This run uses the IHP SG13G2 PDK with a modified .lib file. The gates' delay, capacitance and power values were changed, so the results differ from those of the original IHP SG13G2. The other PDK files (.lef, .gds, wire RC) are unchanged.

--- src/rtl/rgmii_idelay_cal.sv ---
// RGMII receive IDELAY calibration: sweeps every tap, scores preamble/SFD
// integrity per tap, then programs the centre of the longest passing window.
module rgmii_idelay_cal #(
    parameter int TAP_W         = 5,
    parameter int INIT_TAP      = 0,
    parameter int SETTLE_CYCLES = 16,
    parameter int WIN_CYCLES    = 65536,
    parameter int MIN_GOOD      = 4
) (
    input  logic                    gmii_rx_clk,
    input  logic                    rst_n,
    input  logic                    cal_start,
    input  logic                    gmii_rx_dv,
    input  logic [7:0]              gmii_rxd,
    output logic [TAP_W-1:0]        idelay_value,
    output logic                    cal_busy,
    output logic                    cal_done,
    output logic                    cal_fail,
    output logic [(1<<TAP_W)-1:0]   pass_map,
    output logic [TAP_W-1:0]        win_first,
    output logic [TAP_W-1:0]        win_last
);
    localparam int SW = $clog2(SETTLE_CYCLES + 1);
    localparam int WW = $clog2(WIN_CYCLES + 1);
    localparam logic [TAP_W:0] ONE_LEN = 1;

    typedef enum logic [2:0] {IDLE, SETTLE, MEASURE, NEXT, EVAL, DONE} state_t;
    state_t state, state_nxt;

    logic [TAP_W-1:0] tap;
    logic [SW-1:0]    settle_cnt;
    logic [WW-1:0]    win_cnt;
    logic [7:0]       good_cnt, bad_cnt;

    logic             dv_q, fr_active, fr_active_nxt, good_hit, bad_hit;
    logic [2:0]       fr_k, fr_k_nxt;

    logic [TAP_W-1:0] eval_idx, cur_start, best_first, nxt_cur_start, nxt_best_first;
    logic [TAP_W:0]   cur_len, best_len, nxt_cur_len, nxt_best_len, len_m1;

    assign cal_busy = (state != IDLE);
    assign cal_done = (state == DONE);

    always_comb begin
        state_nxt = state;
        case (state)
            IDLE:    if (cal_start) state_nxt = SETTLE;
            SETTLE:  if (settle_cnt == SW'(SETTLE_CYCLES - 1)) state_nxt = MEASURE;
            MEASURE: if (win_cnt == WW'(WIN_CYCLES - 1)) state_nxt = NEXT;
            NEXT:    state_nxt = (tap == '1) ? EVAL : SETTLE;
            EVAL:    if (eval_idx == '1) state_nxt = DONE;
            DONE:    state_nxt = IDLE;
            default: state_nxt = IDLE;
        endcase
    end

    // Preamble/SFD checker. Only a 0->1 edge seen inside MEASURE opens a frame,
    // so a run already in flight at window entry never gets scored.
    always_comb begin
        good_hit      = 1'b0;
        bad_hit       = 1'b0;
        fr_active_nxt = fr_active;
        fr_k_nxt      = fr_k;
        if (state != MEASURE) begin
            fr_active_nxt = 1'b0;
        end else if (gmii_rx_dv && !dv_q) begin
            fr_k_nxt = 3'd1;
            if (gmii_rxd == 8'h55) fr_active_nxt = 1'b1;
            else                   bad_hit       = 1'b1;
        end else if (fr_active) begin
            if (!gmii_rx_dv || gmii_rxd != ((fr_k == 3'd7) ? 8'hD5 : 8'h55)) begin
                bad_hit       = 1'b1;
                fr_active_nxt = 1'b0;
            end else if (fr_k == 3'd7) begin
                good_hit      = 1'b1;
                fr_active_nxt = 1'b0;
            end else begin
                fr_k_nxt = fr_k + 3'd1;
            end
        end
    end

    // One pass_map bit per EVAL cycle; strict '>' keeps the lowest run on ties.
    always_comb begin
        nxt_cur_start  = cur_start;
        nxt_cur_len    = cur_len;
        nxt_best_first = best_first;
        nxt_best_len   = best_len;
        if (pass_map[eval_idx]) begin
            if (cur_len == '0) nxt_cur_start = eval_idx;
            nxt_cur_len = cur_len + ONE_LEN;
            if (nxt_cur_len > best_len) begin
                nxt_best_first = nxt_cur_start;
                nxt_best_len   = nxt_cur_len;
            end
        end else begin
            nxt_cur_len = '0;
        end
        len_m1 = nxt_best_len - ONE_LEN;
    end

    always_ff @(posedge gmii_rx_clk or negedge rst_n) begin
        if (!rst_n) begin
            dv_q      <= 1'b0;
            fr_active <= 1'b0;
            fr_k      <= '0;
            good_cnt  <= '0;
            bad_cnt   <= '0;
        end else begin
            dv_q      <= gmii_rx_dv;
            fr_active <= fr_active_nxt;
            fr_k      <= fr_k_nxt;
            if (state == SETTLE) begin
                good_cnt <= '0;
                bad_cnt  <= '0;
            end else begin
                if (good_hit && good_cnt != 8'hFF) good_cnt <= good_cnt + 8'd1;
                if (bad_hit  && bad_cnt  != 8'hFF) bad_cnt  <= bad_cnt + 8'd1;
            end
        end
    end

    always_ff @(posedge gmii_rx_clk or negedge rst_n) begin
        if (!rst_n) begin
            state        <= IDLE;
            tap          <= '0;
            settle_cnt   <= '0;
            win_cnt      <= '0;
            idelay_value <= TAP_W'(INIT_TAP);
            cal_fail     <= 1'b0;
            pass_map     <= '0;
            win_first    <= '0;
            win_last     <= '0;
            eval_idx     <= '0;
            cur_start    <= '0;
            cur_len      <= '0;
            best_first   <= '0;
            best_len     <= '0;
        end else begin
            state <= state_nxt;
            case (state)
                IDLE: if (cal_start) begin
                    tap          <= '0;
                    idelay_value <= '0;
                    pass_map     <= '0;
                    cal_fail     <= 1'b0;
                    settle_cnt   <= '0;
                end
                SETTLE: begin
                    settle_cnt <= settle_cnt + SW'(1);
                    if (state_nxt == MEASURE) begin
                        settle_cnt <= '0;
                        win_cnt    <= '0;
                    end
                end
                MEASURE: win_cnt <= win_cnt + WW'(1);
                NEXT: begin
                    pass_map[tap] <= (good_cnt >= 8'(MIN_GOOD)) && (bad_cnt == 8'd0);
                    if (tap != '1) begin
                        tap          <= tap + TAP_W'(1);
                        idelay_value <= tap + TAP_W'(1);
                    end else begin
                        eval_idx   <= '0;
                        cur_start  <= '0;
                        cur_len    <= '0;
                        best_first <= '0;
                        best_len   <= '0;
                    end
                end
                EVAL: begin
                    eval_idx   <= eval_idx + TAP_W'(1);
                    cur_start  <= nxt_cur_start;
                    cur_len    <= nxt_cur_len;
                    best_first <= nxt_best_first;
                    best_len   <= nxt_best_len;
                    if (eval_idx == '1) begin
                        if (nxt_best_len == '0) begin
                            cal_fail     <= 1'b1;
                            idelay_value <= TAP_W'(INIT_TAP);
                            win_first    <= '0;
                            win_last     <= '0;
                        end else begin
                            win_first    <= nxt_best_first;
                            win_last     <= nxt_best_first + len_m1[TAP_W-1:0];
                            idelay_value <= nxt_best_first + len_m1[TAP_W:1];
                        end
                    end
                end
                default: ;
            endcase
        end
    end
endmodule

--- config.mk ---
export PLATFORM = ihp-sg13g2
export DESIGN_NAME = rgmii_idelay_cal
export DESIGN_NICKNAME = d
export VERILOG_FILES = /design/src/rtl/rgmii_idelay_cal.sv
export SDC_FILE = /design/constraint.sdc
export NUM_CORES = 1
export LEC_CHECK = 0
export BUFFER_PORTS_ARGS = -buffer_cell sg13g2_buf_2
export CAP_MARGIN = 5
export CORE_MARGIN = 20
export CORE_UTILIZATION = 45
export DETAILED_ROUTE_END_ITERATION = 16
export GPL_TIMING_DRIVEN = 0
export LIB_FILES = /design/modified/sg13g2_stdcell_typ_1p20V_25C.lib
export PLACE_DENSITY = 0.74
export SLEW_MARGIN = 5
export SYNTH_ARGS = -nofsm -noshare
export SYNTH_HDL_FRONTEND = slang
export SYNTH_SLANG_ARGS = --single-unit
export TNS_END_PERCENT = 30
--- constraint.sdc ---
create_clock -name gmii_rx_clk -period 2.5 [get_ports gmii_rx_clk]
set_input_delay 0.125 -clock gmii_rx_clk [delete_from_list [all_inputs] [get_ports gmii_rx_clk]]
set_output_delay 0.125 -clock gmii_rx_clk [all_outputs]
set_load 0.01 [all_outputs]
--- ihp-sg13g2_excerpts/config.mk ---
# From ihp-sg13g2/config.mk (excerpt)
# The design's config.mk overrides what is set with ?=.
export DONT_USE_CELLS += \
sg13g2_lgcp_1 \
sg13g2_sighold \
sg13g2_slgcp_1 \
sg13g2_dfrbp_2
export IO_PLACER_V ?= Metal2
export IO_PLACER_H ?= Metal3
export MIN_ROUTING_LAYER    ?= Metal2
export MAX_ROUTING_LAYER    ?= Metal5
--- ihp-sg13g2_excerpts/tech.lef ---
# From ihp-sg13g2/lef/sg13g2_tech.lef (excerpt)
LAYER Metal1
  TYPE ROUTING ;
  DIRECTION HORIZONTAL ;
  PITCH 0.42 ;
  WIDTH 0.16 ;
END Metal1
LAYER Metal2
  TYPE ROUTING ;
  DIRECTION VERTICAL ;
  PITCH 0.48 ;
  WIDTH 0.20 ;
END Metal2
LAYER Metal3
  TYPE ROUTING ;
  DIRECTION HORIZONTAL ;
  PITCH 0.42 ;
  WIDTH 0.20 ;
END Metal3
LAYER Metal4
  TYPE ROUTING ;
  DIRECTION VERTICAL ;
  PITCH 0.48 ;
  WIDTH 0.20 ;
END Metal4
LAYER Metal5
  TYPE ROUTING ;
  DIRECTION HORIZONTAL ;
  PITCH 0.42 ;
  WIDTH 0.20 ;
END Metal5
# From ihp-sg13g2/lef/sg13g2_stdcell.lef (excerpt)
SITE CoreSite
  CLASS CORE ;
  SIZE 0.48 BY 3.78 ;
END CoreSite
--- ihp-sg13g2_excerpts/setRC.tcl ---
# From ihp-sg13g2/setRC.tcl (excerpt)
# kohm/um and pF/um, for estimates until the routed wires are extracted.
set_layer_rc -layer Metal2 -resistance 2.53519E-03 -capacitance 1.69121E-04
set_layer_rc -layer Metal3 -resistance 1.54329E-03 -capacitance 1.82832E-04
set_layer_rc -layer Metal4 -resistance 6.31424E-04 -capacitance 1.66454E-04
set_layer_rc -layer Metal5 -resistance 6.84051E-04 -capacitance 8.57431E-05
set_wire_rc -signal -resistance 2.07259E-03 -capacitance 1.73072E-04
set_wire_rc -clock -resistance 2.48603E-03 -capacitance 1.44812E-04
--- ihp-sg13g2_excerpts/modified/cells.lib ---
/* Modified .lib (not the original IHP SG13G2 values) */
/* An excerpt, not the whole library; the values are the modified ones that the flow read. It holds,
   for a selection of cell families, the type with the most total area after synthesis of the first
   run. It also covers part of the worst setup path after synthesis of the first run. Delay tables
   are given for some arcs of that path, cut to the rows and columns near its slews and loads. The
   other tables are samples, cut to their first index points. Everything else is left out. */
/* /design/modified/sg13g2_stdcell_typ_1p20V_25C.lib (modified) */
library (sg13g2_stdcell_typ_1p20V_25C) {
  delay_model : table_lookup;
  capacitive_load_unit (1,pf);
  leakage_power_unit : "1pW";
  time_unit : "1ns";
  voltage_unit : "1V";
  nom_voltage : 1.2;
  power_lut_template (POWER_7x7ds1) {
    variable_1 : input_transition_time;
    variable_2 : total_output_net_capacitance;
  }
  lu_table_template (TIMING_DELAY_7x7ds1) {
    variable_1 : input_net_transition;
    variable_2 : total_output_net_capacitance;
  }
  power_lut_template (passive_POWER_7x1ds1) {
    variable_1 : input_transition_time;
  }
  cell (sg13g2_a21oi_1) {
    area : 9.072;
    cell_leakage_power : 116.767;
    pin (Y) {
      direction : "output";
      function : "!((A1*A2)+B1)";
      max_capacitance : 0.3;
      timing () {
        related_pin : "A1";
        timing_sense : negative_unate;
        timing_type : combinational;
        cell_rise (TIMING_DELAY_7x7ds1) {
          index_1 ("0.0186, 0.0966");
          index_2 ("0.001, 0.0234, 0.039");
          values ( \
            "0.0403428, 0.153685, 0.231113", \
            "0.0624771, 0.181599, 0.259392" \
          );
        }
      }
    }
    pin (A1) {
      direction : "input";
      capacitance : 0.00232072;
    }
    pin (A2) {
      direction : "input";
      capacitance : 0.00234811;
    }
    pin (B1) {
      direction : "input";
      capacitance : 0.00221628;
    }
  }
  cell (sg13g2_and2_1) {
    area : 9.072;
    cell_leakage_power : 103.208;
    pin (X) {
      direction : "output";
      function : "(A*B)";
      max_capacitance : 0.3;
    }
    pin (A) {
      direction : "input";
      capacitance : 0.00251713;
    }
    pin (B) {
      direction : "input";
      capacitance : 0.00251076;
    }
  }
  cell (sg13g2_and3_1) {
    area : 12.7008;
    pin (X) {
      direction : "output";
      function : "(A*B*C)";
      max_capacitance : 0.3;
      timing () {
        related_pin : "C";
        timing_sense : positive_unate;
        timing_type : combinational;
        cell_rise (TIMING_DELAY_7x7ds1) {
          index_1 ("0.0186, 0.0966");
          index_2 ("0.001, 0.0234");
          values ( \
            "0.113263, 0.196156", \
            "0.1452, 0.228812" \
          );
        }
      }
    }
    pin (A) {
      direction : "input";
      capacitance : 0.00251036;
    }
    pin (B) {
      direction : "input";
      capacitance : 0.00248927;
    }
    pin (C) {
      direction : "input";
      capacitance : 0.00249726;
    }
  }
  cell (sg13g2_buf_1) {
    area : 7.2576;
    cell_leakage_power : 92.6663;
    pin (X) {
      direction : "output";
      function : "A";
      max_capacitance : 0.3;
    }
    pin (A) {
      direction : "input";
      capacitance : 0.00151647;
    }
  }
  cell (sg13g2_buf_8) {
    area : 23.5872;
    pin (X) {
      direction : "output";
      function : "A";
      max_capacitance : 2.4;
      timing () {
        related_pin : "A";
        timing_sense : positive_unate;
        timing_type : combinational;
        cell_rise (TIMING_DELAY_7x7ds1) {
          index_1 ("0.0186, 0.0966, 0.174");
          index_2 ("0.001, 0.1872");
          values ( \
            "0.0676032, 0.15574", \
            "0.113351, 0.202911", \
            "0.143114, 0.23505" \
          );
        }
      }
    }
    pin (A) {
      direction : "input";
      capacitance : 0.00573907;
    }
  }
  cell (sg13g2_dfrbpq_1) {
    area : 48.9888;
    cell_leakage_power : 296.099;
    pin (Q) {
      direction : "output";
      function : "IQ";
      max_capacitance : 0.3;
      timing () {
        related_pin : "CLK";
        timing_sense : non_unate;
        timing_type : rising_edge;
        cell_rise (TIMING_DELAY_7x7ds1) {
          index_1 ("0.0186, 0.0966, 0.174");
          index_2 ("0.001, 0.0234");
          values ( \
            "0.156312, 0.221556", \
            "0.193883, 0.259702", \
            "0.219552, 0.28525" \
          );
        }
      }
    }
    pin (CLK) {
      direction : "input";
      capacitance : 0.00232653;
      internal_power () {
        rise_power (passive_POWER_7x1ds1) {
          index_1 ("0.0186, 0.0966");
          values ( \
            "0.00905838, 0.00874161" \
          );
        }
      }
    }
    pin (D) {
      direction : "input";
      capacitance : 0.00119248;
    }
    pin (RESET_B) {
      direction : "input";
      capacitance : 0.00427279;
    }
    ff (IQ,IQN) {
      clear : "RESET_B'";
      clocked_on : "CLK";
      next_state : "D";
    }
  }
  cell (sg13g2_inv_1) {
    area : 5.4432;
    cell_leakage_power : 40.322;
    pin (Y) {
      direction : "output";
      function : "!(A)";
      max_capacitance : 0.3;
      timing () {
        related_pin : "A";
        timing_sense : negative_unate;
        timing_type : combinational;
        cell_rise (TIMING_DELAY_7x7ds1) {
          index_1 ("0.0186, 0.0966");
          index_2 ("0.001, 0.0234");
          values ( \
            "0.0162461, 0.0670686", \
            "0.0314684, 0.100629" \
          );
        }
      }
    }
    pin (A) {
      direction : "input";
      capacitance : 0.00249468;
    }
  }
  cell (sg13g2_mux2_1) {
    area : 18.144;
    cell_leakage_power : 219.242;
    pin (X) {
      direction : "output";
      function : "(!S*A0)+(S*A1)";
      max_capacitance : 0.3;
      timing () {
        related_pin : "A0";
        timing_sense : positive_unate;
        timing_type : combinational;
        cell_rise (TIMING_DELAY_7x7ds1) {
          index_1 ("0.0186, 0.0966, 0.174");
          index_2 ("0.001, 0.0234");
          values ( \
            "0.0707639, 0.134018", \
            "0.102573, 0.166126", \
            "0.12422, 0.188572" \
          );
        }
      }
    }
    pin (A0) {
      direction : "input";
      capacitance : 0.00214102;
    }
    pin (A1) {
      direction : "input";
      capacitance : 0.00222115;
    }
    pin (S) {
      direction : "input";
      capacitance : 0.00388874;
    }
  }
  cell (sg13g2_nand2_1) {
    area : 7.2576;
    cell_leakage_power : 59.3093;
    pin (Y) {
      direction : "output";
      function : "!(A*B)";
      max_capacitance : 0.3;
      internal_power () {
        related_pin : "B";
        rise_power (POWER_7x7ds1) {
          index_1 ("0.0186, 0.0966");
          index_2 ("0.001, 0.0234");
          values ( \
            "0.00109335, 0.00117604", \
            "0.00100784, 0.00109974" \
          );
        }
      }
    }
    pin (A) {
      direction : "input";
      capacitance : 0.00268391;
    }
    pin (B) {
      direction : "input";
      capacitance : 0.00276965;
    }
  }
  cell (sg13g2_nand3_1) {
    area : 9.072;
    pin (Y) {
      direction : "output";
      function : "!(A*B*C)";
      max_capacitance : 0.3;
      timing () {
        related_pin : "C";
        timing_sense : negative_unate;
        timing_type : combinational;
        cell_fall (TIMING_DELAY_7x7ds1) {
          index_1 ("0.0186, 0.0966");
          index_2 ("0.001, 0.0234");
          values ( \
            "0.0742964, 0.250267", \
            "0.107761, 0.290892" \
          );
        }
      }
    }
    pin (A) {
      direction : "input";
      capacitance : 0.00267819;
    }
    pin (B) {
      direction : "input";
      capacitance : 0.00279883;
    }
    pin (C) {
      direction : "input";
      capacitance : 0.00277063;
    }
  }
  cell (sg13g2_nor2_1) {
    area : 7.2576;
    cell_leakage_power : 40.6325;
    pin (Y) {
      direction : "output";
      function : "!(A+B)";
      max_capacitance : 0.3;
    }
    pin (A) {
      direction : "input";
      capacitance : 0.00276702;
    }
    pin (B) {
      direction : "input";
      capacitance : 0.00265634;
    }
  }
  cell (sg13g2_nor3_2) {
    area : 16.3296;
    pin (Y) {
      direction : "output";
      function : "!(A+B+C)";
      max_capacitance : 0.6;
      timing () {
        related_pin : "C";
        timing_sense : negative_unate;
        timing_type : combinational;
        cell_rise (TIMING_DELAY_7x7ds1) {
          index_1 ("0.0186, 0.0966, 0.174");
          index_2 ("0.001, 0.0468, 0.078");
          values ( \
            "0.0453719, 0.248455, 0.382944", \
            "0.0681369, 0.277182, 0.412373", \
            "0.0821153, 0.307179, 0.442314" \
          );
        }
      }
    }
    pin (A) {
      direction : "input";
      capacitance : 0.00524132;
    }
    pin (B) {
      direction : "input";
      capacitance : 0.00523414;
    }
    pin (C) {
      direction : "input";
      capacitance : 0.00507038;
    }
  }
  cell (sg13g2_o21ai_1) {
    area : 9.072;
    cell_leakage_power : 89.9144;
    pin (Y) {
      direction : "output";
      function : "!((A1+A2)*B1)";
      max_capacitance : 0.3;
      timing () {
        related_pin : "A1";
        timing_sense : negative_unate;
        timing_type : combinational;
        cell_rise (TIMING_DELAY_7x7ds1) {
          index_1 ("0.0186, 0.0966, 0.174");
          index_2 ("0.001, 0.0234, 0.039");
          values ( \
            "0.051468, 0.172193, 0.254858", \
            "0.0734182, 0.197145, 0.280027", \
            "0.0876907, 0.218499, 0.301685" \
          );
        }
      }
      internal_power () {
        related_pin : "B1";
        rise_power (POWER_7x7ds1) {
          index_1 ("0.0186, 0.0966, 0.174");
          index_2 ("0.001, 0.0234, 0.039");
          values ( \
            "0.000949377, 0.00123727, 0.001233", \
            "0.000863401, 0.00110496, 0.00112681", \
            "0.000946523, 0.00102387, 0.00110031" \
          );
        }
      }
    }
    pin (A1) {
      direction : "input";
      capacitance : 0.00313554;
    }
    pin (A2) {
      direction : "input";
      capacitance : 0.00310676;
    }
    pin (B1) {
      direction : "input";
      capacitance : 0.00298496;
    }
  }
  cell (sg13g2_or2_1) {
    area : 9.072;
    cell_leakage_power : 76.9797;
    pin (X) {
      direction : "output";
      function : "(A+B)";
      max_capacitance : 0.3;
      timing () {
        related_pin : "A";
        timing_sense : positive_unate;
        timing_type : combinational;
        cell_rise (TIMING_DELAY_7x7ds1) {
          index_1 ("0.0186, 0.0966");
          index_2 ("0.001, 0.0234");
          values ( \
            "0.069331, 0.150479", \
            "0.115042, 0.196834" \
          );
        }
      }
    }
    pin (A) {
      direction : "input";
      capacitance : 0.00195031;
    }
    pin (B) {
      direction : "input";
      capacitance : 0.00181472;
    }
  }
  cell (sg13g2_xnor2_1) {
    area : 14.5152;
    cell_leakage_power : 206.453;
    pin (Y) {
      direction : "output";
      function : "!(A^B)";
      max_capacitance : 0.3;
      timing () {
        related_pin : "A";
        timing_sense : non_unate;
        timing_type : combinational;
        cell_rise (TIMING_DELAY_7x7ds1) {
          index_1 ("0.0186, 0.0966");
          index_2 ("0.001, 0.0234");
          values ( \
            "0.0734347, 0.25166", \
            "0.110616, 0.295087" \
          );
        }
      }
    }
    pin (A) {
      direction : "input";
      capacitance : 0.00573423;
    }
    pin (B) {
      direction : "input";
      capacitance : 0.00519008;
    }
  }
}
The following results are with the modified .lib, not the original.
-- Word-level counts from Yosys, hierarchy flattened
Cells that the tools add are included.
- equality and inequality tests: 27
- bitwise operators: 1
- muxes and demuxes: 68
- add/sub/neg operators: 11
- magnitude comparators: 5
- reduce and logical (&&, ||, !) cells: 32
- operator list (operator ; count):
    32-bit case mux with 2 select lines ; 1
    5-bit 2-to-1 mux ; 12
    5-bit case mux with 2 select lines ; 5
    8-bit 2-to-1 mux ; 5
    17-bit case mux with 2 select lines ; 1
    32-bit bitwise mux ; 1
    32-bit 2-to-1 mux ; 1
    3-bit 2-to-1 mux ; 9
    6-bit 2-to-1 mux ; 4
    6-bit case mux with 2 select lines ; 2
    1-bit 2-to-1 mux ; 21
    17-bit by 1-bit adder with 17-bit output (second input constant) ; 1
    17-bit by 16-bit == test with 1-bit output (second input constant) ; 1
    17-bit 2-to-1 mux ; 1
    8-bit by 1-bit adder with 8-bit output (second input constant) ; 2
    2-bit != test (second input constant) ; 8
    8-bit != test (second input constant) ; 2
    2-bit nonzero test ; 8
    5-bit by 1-bit adder with 5-bit output (second input constant) ; 3
    3-bit case mux with 5 select lines ; 1
    5-bit case mux with 3 select lines ; 1
    6-bit logical NOT ; 2
    5-bit by 6-bit less-than comparator with 1-bit output (second input constant) ; 2
    4-bit AND reduction ; 3
    29 further kinds ; 47
- input port bits: 12
- bits in registers: 126
- word-level logic and storage cells: 163

-- Longest topological paths before layout
Gate-level depths: netlist of the first run.
- word-level depth: 11
- mapped depth: 16

-- Least setup slack after synthesis of the first run
Ideal clock, no wire load.
- kind: flip-flop to flip-flop
- from: register win_cnt[2]
- to: register win_cnt[16]
- library setup time: 0.119 ns
- cell stages (with the launch flop): 17
- clock period less this slack: 2.041 ns
- arrival: 1.922 ns
- setup slack: 0.459 ns
- cells stage by stage: dfrbpq_1 -> buf_8 -> and4_1 -> buf_8 -> and3_1 -> buf_8 -> and3_1 -> buf_8 -> and3_2 -> and2_1 -> buf_8 -> nand3_1 -> nor2_2 -> and2_2 -> nand2_2 -> nor3_2 -> nand2b_1
- cells in the longest elaborated chain, start to end: 6
- elaborated cells on any way between the ends: 8
- classes of those cells: add/sub: 1; eq/ne: 3; mux: 3; reduce/logical: 1
- ends and longest elaborated chain (item ; RTL line ; text):
    from (decl) ; 32 ; logic [WW-1:0] win_cnt;
    from (signal assigned) ; 156 ; MEASURE: win_cnt <= win_cnt + WW'(1);
    17-bit by 16-bit == test with 1-bit output ; 49 ; MEASURE: if (win_cnt == WW'(WIN_CYCLES - 1)) state_nxt = NEXT;
    3-bit 2-to-1 mux ; 49 ;
    3-bit case mux with 5 select lines ; 46 ; case (state)
    3-bit by 2-bit == test with 1-bit output ; 151 ; if (state_nxt == MEASURE) begin
    2-bit by 1-bit != test with 1-bit output (no line) ; -- ;
    2-bit AND reduction (no line) ; -- ;
Several ways; a longest one is shown, not always the timed one.
A chain may end at the register's enable or synchronous reset.

-- Final worst setup path of the first run
- from: register eval_idx[0]
- to: register idelay_value[2]
- cells in the longest elaborated chain, start to end: 8
- elaborated cells on any way between the ends: 15
- classes of those cells: add/sub: 2; eq/ne: 2; mux: 9; reduce/logical: 2
- ends and longest elaborated chain (item ; RTL line ; text):
    from (decl) ; 38 ; logic [TAP_W-1:0] eval_idx, cur_start, best_first, nxt_cur_start, nxt_best_first;
    from (signal assigned) ; 171 ; eval_idx <= eval_idx + TAP_W'(1);
    1-bit binary-select mux with 5-bit select ; 89 ; if (pass_map[eval_idx]) begin
    1-bit 2-to-1 mux (not written as such) ; 89 ;
    6-bit 2-to-1 mux ; 89 ;
    6-bit by 1-bit subtractor with 6-bit output ; 99 ; len_m1 = nxt_best_len - ONE_LEN;
    5-bit adder ; 185 ; idelay_value <= nxt_best_first + len_m1[TAP_W:1];
    5-bit 2-to-1 mux ; 177 ; if (nxt_best_len == '0) begin
    5-bit 2-to-1 mux ; 176 ; if (eval_idx == '1) begin
    5-bit case mux with 3 select lines ; 141 ; case (state)
    to (signal assigned) ; 161 ; idelay_value <= tap + TAP_W'(1);
    to (signal assigned) ; 179 ; idelay_value <= TAP_W'(INIT_TAP);
    to (signal assigned) ; 185 ;
    to (decl) ; 15 ; output logic [TAP_W-1:0] idelay_value,
Several ways; a longest one is shown, not always the timed one. The select of a mux whose other input is x is not followed.

-- Cells and area after synthesis of the first run, for the excerpt's cell types
- instances and area (library cell ; count ; area of all instances (sq um)):
    dfrbpq_1 ; 126 ; 6172.6
    o21ai_1 ; 129 ; 1170.3
    nand2_1 ; 112 ; 812.9
    nand3_1 ; 76 ; 689.5
    buf_1 ; 76 ; 551.6
    mux2_1 ; 27 ; 489.9
    nor2_1 ; 63 ; 457.2
    xnor2_1 ; 30 ; 435.5
    buf_8 ; 15 ; 353.8
    a21oi_1 ; 37 ; 335.7
    inv_1 ; 42 ; 228.6
    and2_1 ; 21 ; 190.5
    and3_1 ; 7 ; 88.9
    or2_1 ; 9 ; 81.6
    nor3_2 ; 1 ; 16.3
    types not in the excerpt (21) ; 178 ; 2080.5
    all cells ; 949 ; 14155.4

-- Worst setup path after synthesis of the first run, arc by arc
Ideal clock, no wire load.
- kind: flip-flop to flip-flop
- clock arrival at the launching flip-flop: 0.0000 ns
- arcs (library cell ; arc ; edge in and out ; slew at the input (ns) ; fanout ; load capacitance (pF) ; arc delay (ns) ; output arrival (ns)):
    dfrbpq_1 ; CLK -> Q ; rise -> rise ; 0.0000 ; 1 ; 0.0058 ; 0.1614 ; 0.1614
    buf_8 ; A -> X ; rise -> rise ; 0.0357 ; 4 ; 0.0117 ; 0.0827 ; 0.2441
    and4_1 ; C -> X ; rise -> rise ; 0.0246 ; 1 ; 0.0058 ; 0.1714 ; 0.4155
    buf_8 ; A -> X ; rise -> rise ; 0.0546 ; 5 ; 0.0134 ; 0.0947 ; 0.5102
    and3_1 ; C -> X ; rise -> rise ; 0.0267 ; 1 ; 0.0058 ; 0.1345 ; 0.6446
    buf_8 ; A -> X ; rise -> rise ; 0.0475 ; 5 ; 0.0134 ; 0.0905 ; 0.7351
    and3_1 ; C -> X ; rise -> rise ; 0.0263 ; 1 ; 0.0058 ; 0.1343 ; 0.8694
    buf_8 ; A -> X ; rise -> rise ; 0.0475 ; 5 ; 0.0140 ; 0.0907 ; 0.9601
    and3_2 ; C -> X ; rise -> rise ; 0.0266 ; 3 ; 0.0087 ; 0.1574 ; 1.1175
    and2_1 ; B -> X ; rise -> rise ; 0.0494 ; 1 ; 0.0058 ; 0.1078 ; 1.2253
    buf_8 ; A -> X ; rise -> rise ; 0.0420 ; 5 ; 0.0143 ; 0.0877 ; 1.3130
    nand3_1 ; C -> Y ; rise -> fall ; 0.0265 ; 3 ; 0.0097 ; 0.1460 ; 1.4590
    nor2_2 ; B -> Y ; fall -> rise ; 0.1362 ; 3 ; 0.0088 ; 0.0866 ; 1.5456
    and2_2 ; B -> X ; rise -> rise ; 0.0719 ; 3 ; 0.0112 ; 0.1395 ; 1.6850
    nand2_2 ; B -> Y ; rise -> fall ; 0.0465 ; 2 ; 0.0078 ; 0.0750 ; 1.7600
    nor3_2 ; C -> Y ; fall -> rise ; 0.0499 ; 2 ; 0.0040 ; 0.0678 ; 1.8278
    nand2b_1 ; A_N -> Y ; rise -> rise ; 0.0650 ; 1 ; 0.0012 ; 0.0942 ; 1.9220
- arrival: 1.9220 ns
- data required time: 2.3813 ns
- setup slack: 0.4593 ns

The following results are with the modified .lib, not the original.
==> key figures, run 1 <==
Status
  • Result of the run: finished, violations left
  • Failing checks: max-fanout violations

Routing
  • Number of DRC violations after detailed-routing iteration 0: 350
  • Mean routed wirelength per cell: 26.0 µm
  • Vias per cell: 6.31
  • Antenna viol nets, final: 0
  • Remaining design rule violation count: 0
  • Vias: between 7,000 and 8,000
  • Number of iterations in the first detailed-routing pass: 5
  • Detailed-route wire length: 29.3 mm

Clock network
  • H-tree depth: 5
  • Clock insertion delay at the later pin of the skew report: about 400 ps
  • Number of sinks driven by the clock tree: 126
  • Max Root-Sink Buffers: 3
  • Clock tree from TritonCTS: built
  • Clock slew at reported path FFs: 30 ps
  • Num CTS Buffers: a little under 50
  • Clock tree root driver cell: buf_8

Power and ir drop
  • Total power per unit cell area: 239 nW/µm²
  • Clock group share of total power: 40.9%
  • Leakage power figure: 817 nW
  • Internal power: 0.00329 W
  • Maximum ir drop on the vdd rail: 0.00555 V
  • Portion of total power attributed to sequential cells: 55.9%
  • P_sw: 0.000730 W
  • Share of total power in combinational logic: 3.2%
  • Switching Share: 18.1%
  • Post-route total power: 0.00402 W

Synth
  • List of most frequent post-synthesis cells: 129 x o21ai_1, 126 x dfrbpq_1, 112 x nand2_1, 76 x buf_1, 76 x nand3_1
  • Most used standard cell by instance count after synthesis: o21ai_1
  • Yosys cell types: 36
  • Ys flop type: dfrbpq_1
  • Number of flip-flops and latches in the synthesized netlist: 126
  • Post-synthesis instance area: 14,200 µm²
  • Synth warnings: 1
  • Area contributors post-synth: dfrbpq_1 44%, o21ai_1 8.3%, nand2_1 5.7%
  • Mapped Nets: 961
  • Fraction of synthesized cell area taken by the top area cell type: 43.6%
  • Cell accounting for the most synthesized area: dfrbpq_1
  • Syn Inst Count: about 950
  • Sequential area share after synthesis: 43.6%
  • Synth Area per Inst: roughly 15 µm²

Setup path
  • Worst EP required: roughly 2800 ps
  • Kind of capture point of the worst setup path: flop
  • Slack of the worst reg-to-reg path: 150 ps
  • Category of the most critical setup path: reg -> reg
  • Arrival @ worst endpoint: 2630 ps
  • Worst Path Max Fanout: 8
  • Startpoint Class: flop

GRT
  • Metal2 routing resource usage after global routing: 21.1%
  • Vias in the first global route: a little under 7,000
  • Global-route wire length before repair: 46.2 mm
  • Number of antenna violations at the first check in global routing: 0
  • Total global routing overflow: 0
  • Largest net degree at the start of global routing: 17
  • Metal3 track utilization from global routing: 12.7%
  • Layer carrying the most global-route usage: Metal2
  • GRT Metal4 Usage: less than 1%
  • Overall routing resource usage: a little over 8%

Floorplan
  • Tap cells: 0
  • Die Area: 47,200 µm²
  • I/O pin count: 62
  • Initial core utilization: between 40% and 50%
  • Standard-cell row count: 46
  • Core outline area: 30,800 µm²
  • Die height: 217 µm
  • Die width: roughly 220 µm

Layout
  • Share of layout cells above drive strength 1: 15.3%
  • Number of nets in the finished design: 1,138
  • Area growth from synthesis to final layout: 19.0%
  • Number of fill cells in the layout: 1,670
  • Antenna Diode Count: 0
  • Non-Filler Instances: around 1,100

Timing
  • Clock skew: 5.75 ps
  • Highest Clock Rate: between 400 and 500 MHz
  • Setup violators final: 0
  • Tcrit/Tclk final: a little over nine tenths
  • Tightest slew margin relative to the limit: 76.9%
  • Min Tclk post-route: 2350 ps
  • Slew at the pin closest to its max-slew limit: 580 ps
  • Hold violation total from the final report: 0
  • Final Slew Violations: 0
  • Setup repair after global routing missed its margin: no
  • Pins over their fanout limit: 1

Placed design
  • Final estimated routing congestion in global placement: 0.500
  • DP Wirelength: 22.0 mm
  • Placed Cells incl. Taps: 1,073
  • Buffers added on ports: 60

Min path
  • Class of the most critical hold timing path: in -> reg

Run
  • Count of max-cap constraint violations: 0
critical path, cell delays in order, from the launching register on:
cell	delay (ps)
dfrbpq_2	250
buf_2	140
buf_2	140
nand4_1	180
nand4_1	90
nand4_1	190
buf_8	150
o21ai_1	50
a21oi_2	50
buf_8	110
buf_8	90
buf_4	120
mux2_2	160
xnor2_1	180
xnor2_1	190
a22oi_1	80
o21ai_1	60
area by class of cell:
cell class                 instances  area [µm²]  area share, %
timing repair buffer             130        1130           6.72
inverter                          42         229           1.36
clock inverter                     2        10.9         0.0646
multi-input combinational        665        6610           39.2
clock buffer                      49        1500           8.93
sequential                       126        6170           36.7
buffer                           112        1180           7.02
power groups by stage:
| stage | clock network [W] | logic [W] | registers [W] |
|---|---|---|---|
| CTS | 0.00166 | 0.000127 | 0.00225 |
| detailed placement | 0 | 0.000125 | 0.00227 |
| global route | 0.00177 | 0.000146 | 0.00225 |
| global placement | 0 | 0.000117 | 0.00227 |
| finish | 0.00165 | 0.000128 | 0.00225 |
| floorplan | 0 | 0.0000755 | 0.00227 |
worst paths after layout:
check | from | endpoint | cells past startpoint
max | eval_idx[0]$_DFFE_PN0P_ | idelay_value[2]$_DFFE_PN0P_ | 16
min | gmii_rxd[7] | fr_k[2]$_DFFE_PN0P_ | 4
max reg2reg | eval_idx[0]$_DFFE_PN0P_ | idelay_value[2]$_DFFE_PN0P_ | 16
min reg2reg | win_last[1]$_DFFE_PN0P_ | win_last[1]$_DFFE_PN0P_ | 2
max in group asynchronous | rst_n | pass_map[24]$_DFFE_PN0P_ | 4
min in group asynchronous | rst_n | pass_map[9]$_DFFE_PN0P_ | 2
cells in the final DEF (no fill, tap or decap), types with 17 or more instances in the layout:
| cell type | instances |
|---|---|
| nor2b_1 | 19 |
| nand2_1 | 111 |
| a21oi_1 | 36 |
| o21ai_1 | 129 |
| nor2_1 | 63 |
| nand3_1 | 76 |
| xnor2_1 | 30 |
| buf_2 | 83 |
| buf_1 | 131 |
| mux2_1 | 25 |
| inv_1 | 44 |
| nand2b_1 | 35 |
| buf_16 | 17 |
| buf_8 | 52 |
| and2_1 | 21 |
| dfrbpq_1 | 125 |
logic make-up after synthesis:
kind of cell / after synthesis / synth area share, %
simple gates: 396 / 24.2
compound gates: 195 / 13.1
xor+xnor: 42 / 4.31
flops: 126 / 43.6
buf+inv: 158 / 9.95
mux: 32 / 4.81
state kept, by name, indices dropped and copies added, names as in the netlist:
register	flops
cal_fail	1
win_first	5
cur_len	6
settle_cnt	5
win_last	5
pass_map	32
fr_k	3
good_cnt	8
state	3
bad_cnt	8
eval_idx	5
fr_active	1
dv_q	1
win_cnt	17
best_len	6
tap	5
idelay_value	5
best_first	5
cur_start	5
through the flow:
step	setup WS (ps)	utilization, %	hold WS, ps	TNS [ps]	instance area, µm²
CTS	2.96	54.4	28.6	0	16800
detailed placement	-266	49.2	260	-1190	15200
global route	10.8	54.7	62.7	0	16800
floorplan	459	-	157	0	14200
finish	147	54.7	57.3	0	16800
global placement	115	47.7	249	0	14700
layer usage:
metal,share of wire (%),wire length (µm)
Metal2,53,15600
Metal5,0.23,66
Metal4,3.9,1140
Metal3,43,12500
repair_timing:
| item | 4_1_cts | 5_1_grt |
|---|---|---|
| hold buffers | 1 | 0 |
| endpoints found under the hold margin | 1 | 0 |
| pin swaps | 4 | 12 |
| cloned | 0 | 0 |
| setup endpoints to repair | 7 | 14 |
| setup buffers | 1 | 4 |
| resized for setup | 15 | 18 |
(Power assumes the default switching activity.)
==> run 2, diff against run 1 <==
--- a/config.mk
+++ b/config.mk
@@ -8,11 +8,11 @@
 export BUFFER_PORTS_ARGS = -buffer_cell sg13g2_buf_2
 export CAP_MARGIN = 5
 export CORE_MARGIN = 20
-export CORE_UTILIZATION = 45
+export CORE_UTILIZATION = 60
 export DETAILED_ROUTE_END_ITERATION = 16
 export GPL_TIMING_DRIVEN = 0
 export LIB_FILES = /design/modified/sg13g2_stdcell_typ_1p20V_25C.lib
-export PLACE_DENSITY = 0.74
+export PLACE_DENSITY = 0.91
 export SLEW_MARGIN = 5
 export SYNTH_ARGS = -nofsm -noshare
 export SYNTH_HDL_FRONTEND = slang
The following results are with the modified .lib, not the original.
==> run 2 against run 1 <==
- hold slack got worse by 3.8 ps
- die area shrank 21%
- via count rose by 12%
- non-clock buffer count grew 14
- utilization grew 21 points
- first-iteration DRC count grew 150%
- count of clock-buffer cells in the layout unchanged
- sequential power barely moved
- power grew 0.46%
- clock power barely moved
- critical endpoint is now win_last[4]$_DFFE_PN0P_
- routed wire length is 16% higher
- the run ends with max-fanout violations, negative setup slack unresolved
- combinational power up 5%
==> key figures, run 2 (synthesized netlist as in run 1, its figures left out) <==
Routing
  • Number of iterations in the first detailed-routing pass: 5
  • Mean routed wirelength per cell: 29.8 µm
  • Vias: 7,967
  • Antenna viol nets, final: 0
  • Remaining design rule violation count: 0
  • Detailed-route wire length: about 34 mm
  • Vias per cell: 6.99
  • Number of DRC violations after detailed-routing iteration 0: 864

Setup path
  • Biggest cell delay along the critical path: 250 ps
  • Most numerous cell on the critical path: nand4_1
  • Arrival @ worst endpoint: about 2800 ps
  • Top cell family by delay on the critical path: buffers and inverters
  • Cell at the slowest stage of the critical path: nand4_1
  • Worst Path Max Fanout: 8
  • Category of the most critical setup path: reg -> reg
  • Worst EP required: 2770 ps
  • Combined buffer and inverter count along the critical path: 8
  • Critical Path, Cell by Cell: buf_8 -> buf_16 -> nand2b_1 -> nand4_1 -> nand4_1 -> nand4_1 -> buf_4 -> buf_2 -> nand2_1 -> nand4_1 -> buf_2 -> buf_1 -> buf_1 -> buf_1 -> nand2b_1 -> mux2_1 -> o21ai_1
  • Startpoint Class: flop
  • Kind of capture point of the worst setup path: flop

Timing
  • Final Slew Violations: 0
  • Setup repair after global routing missed its margin: yes
  • Highest Clock Rate: around 390 MHz
  • Min Tclk post-route: 2540 ps
  • Total Negative Setup Slacks: -104 ps
  • Hold violation total from the final report: 0
  • Clock skew: about 18 ps
  • Slew at the pin closest to its max-slew limit: 584 ps
  • Worst hold-check slack: 53.5 ps
  • Setup violators final: 4
  • Tightest slew margin relative to the limit: between 70% and 80%
  • Final worst setup slack: -40.9 ps
  • Pins over their fanout limit: 1
  • Tcrit/Tclk final: 102%

Placed design
  • Buffers added on ports: 60
  • Final estimated routing congestion in global placement: approximately 0.51
  • DP Wirelength: ~22 mm
  • Placed Cells incl. Taps: 1,072
  • Worst slack after detailed placement: -641 ps

Floorplan
  • I/O pin count: 62
  • Standard-cell row count: 39
  • Initial core utilization: 62.7%
  • Die width: 194 µm
  • Die Area: 37,500 µm²
  • Tap cells: 0
  • Core outline area: 22,600 µm²
  • Die height: 194 µm

Power and ir drop
  • Portion of total power attributed to sequential cells: a little under three fifths
  • Maximum ir drop on the vdd rail: between 0.007 and 0.008 V
  • Switching Share: between 10% and 20%
  • Internal power: 0.00329 W
  • P_sw: 0.000748 W
  • Clock group share of total power: between 40% and 50%
  • Total power per unit cell area: 237 nW/µm²
  • Leakage power figure: 400 nW
  • Share of total power in combinational logic: 3.3%

Clock network
  • Num CTS Buffers: 49
  • Clock tree from TritonCTS: built
  • Number of sinks driven by the clock tree: roughly 130
  • Clock insertion delay at the later pin of the skew report: 400 ps
  • Clock slew at reported path FFs: 30 ps
  • Clock tree root driver cell: buf_8
  • H-tree depth: 5
  • Max Root-Sink Buffers: 3

Layout
  • Number of flip-flops in the largest register: 32
  • Register containing the most flip-flops in the final layout: pass_map
  • Top library cells by usage in the layout, fill and taps aside: 144 x buf_1, 129 x o21ai_1, 123 x dfrbpq_1, 109 x nand2_1, 82 x buf_2
  • Area of combinational cells with multiple inputs: 6640 µm²
  • Share of layout cells above drive strength 1: 15.8%
  • Area growth from synthesis to final layout: 20.5%
  • Largest registers: pass_map: 32 flops, win_cnt: 17 flops
  • Non-Filler Instances: 1,140
  • Most common cell after layout, fill and taps aside: buf_1
  • Number of fill cells in the layout: 858
  • Number of nets in the finished design: 1,152
  • Antenna Diode Count: 0
  • Storage cell area: 6180 µm²

GRT
  • Number of antenna violations at the first check in global routing: 0
  • Largest net degree at the start of global routing: 17
  • Global-route wire length before repair: 49.1 mm
  • Vias in the first global route: approximately 7,000
  • Overall routing resource usage: 11.3%
  • Total global routing overflow: 0

Run
  • Count of max-cap constraint violations: 0

Status
  • Failing checks: max-fanout violations, negative setup slack
  • Result of the run: finished, violations left

Min path
  • Class of the most critical hold timing path: in -> reg
[run 2: repair_timing]
item | 4_1_cts | 5_1_grt
endpoints found under the setup margin | 24 | 26
cloned | 0 | 0
endpoints found under the hold margin | 1 | 0
gates resized for setup | 25 | 25
hold buffers | 1 | 0
setup buffers | 7 | 16
pin swaps | 10 | 13
[run 2: power groups by stage]
stage          sequential, W  clock, W  combinational [W]
2_1_floorplan        0.00227         0          0.0000755
3_3_place_gp         0.00227         0           0.000115
3_5_place_dp         0.00227         0           0.000130
4_1_cts              0.00225   0.00166           0.000133
5_1_grt              0.00225   0.00177           0.000155
6_report             0.00225   0.00166           0.000134
[run 2: final timing paths]
| check | from | end | slack [ps] | depth (start not counted) |
|---|---|---|---|---|
| setup / recovery | eval_idx[2]$_DFFE_PN0P_ | win_last[4]$_DFFE_PN0P_ | -40 | 17 |
| hold / removal | gmii_rxd[7] | fr_k[2]$_DFFE_PN0P_ | 50 | 4 |
| setup reg to reg | eval_idx[2]$_DFFE_PN0P_ | win_last[4]$_DFFE_PN0P_ | -40 | 17 |
| hold reg to reg | win_cnt[14]$_DFFE_PN0P_ | win_cnt[14]$_DFFE_PN0P_ | 280 | 1 |
| max in group asynchronous | rst_n | win_last[1]$_DFFE_PN0P_ | 1560 | 5 |
| min in group asynchronous | rst_n | pass_map[30]$_DFFE_PN0P_ | 340 | 3 |
[run 2: final cells by class]
cell class              count  share of cell area (%)
plain buffers             109                    6.80
flip-flops and latches    126                    36.2
repair buffers            147                    7.83
clock inverters             2                  0.0638
clock buffers              49                    8.82
inverters                  42                    1.34
multi-input cells         665                    38.9
[run 2: layer usage]
metal   vias to the layer above  GRT usage, %  wire length (µm)
Metal1                     3660             -                 -
Metal2                     3630          29.8             16400
Metal3                      656          16.2             13000
Metal4                       21         0.660              4530
Metal5                        -             0               141
[run 2: worst min-delay path: cells and delay by family]
| kind | cells | cell delay [ps] |
|---|---|---|
| and+or+nand+nor | 2 | 130 |
| buffers and inverters | 1 | 110 |
| AOI/OAI and AO/OA | 1 | 40 |
[run 2: stage by stage]
| step | util, % | total power (W) | area [µm²] |
|---|---|---|---|
| 2_1_floorplan | - | 0.00234 | 14200 |
| 3_3_place_gp | 65.1 | 0.00239 | 14700 |
| 3_5_place_dp | 67.1 | 0.00240 | 15200 |
| 4_1_cts | 74.4 | 0.00404 | 16800 |
| 5_1_grt | 75.5 | 0.00417 | 17100 |
| 6_report | 75.5 | 0.00404 | 17100 |
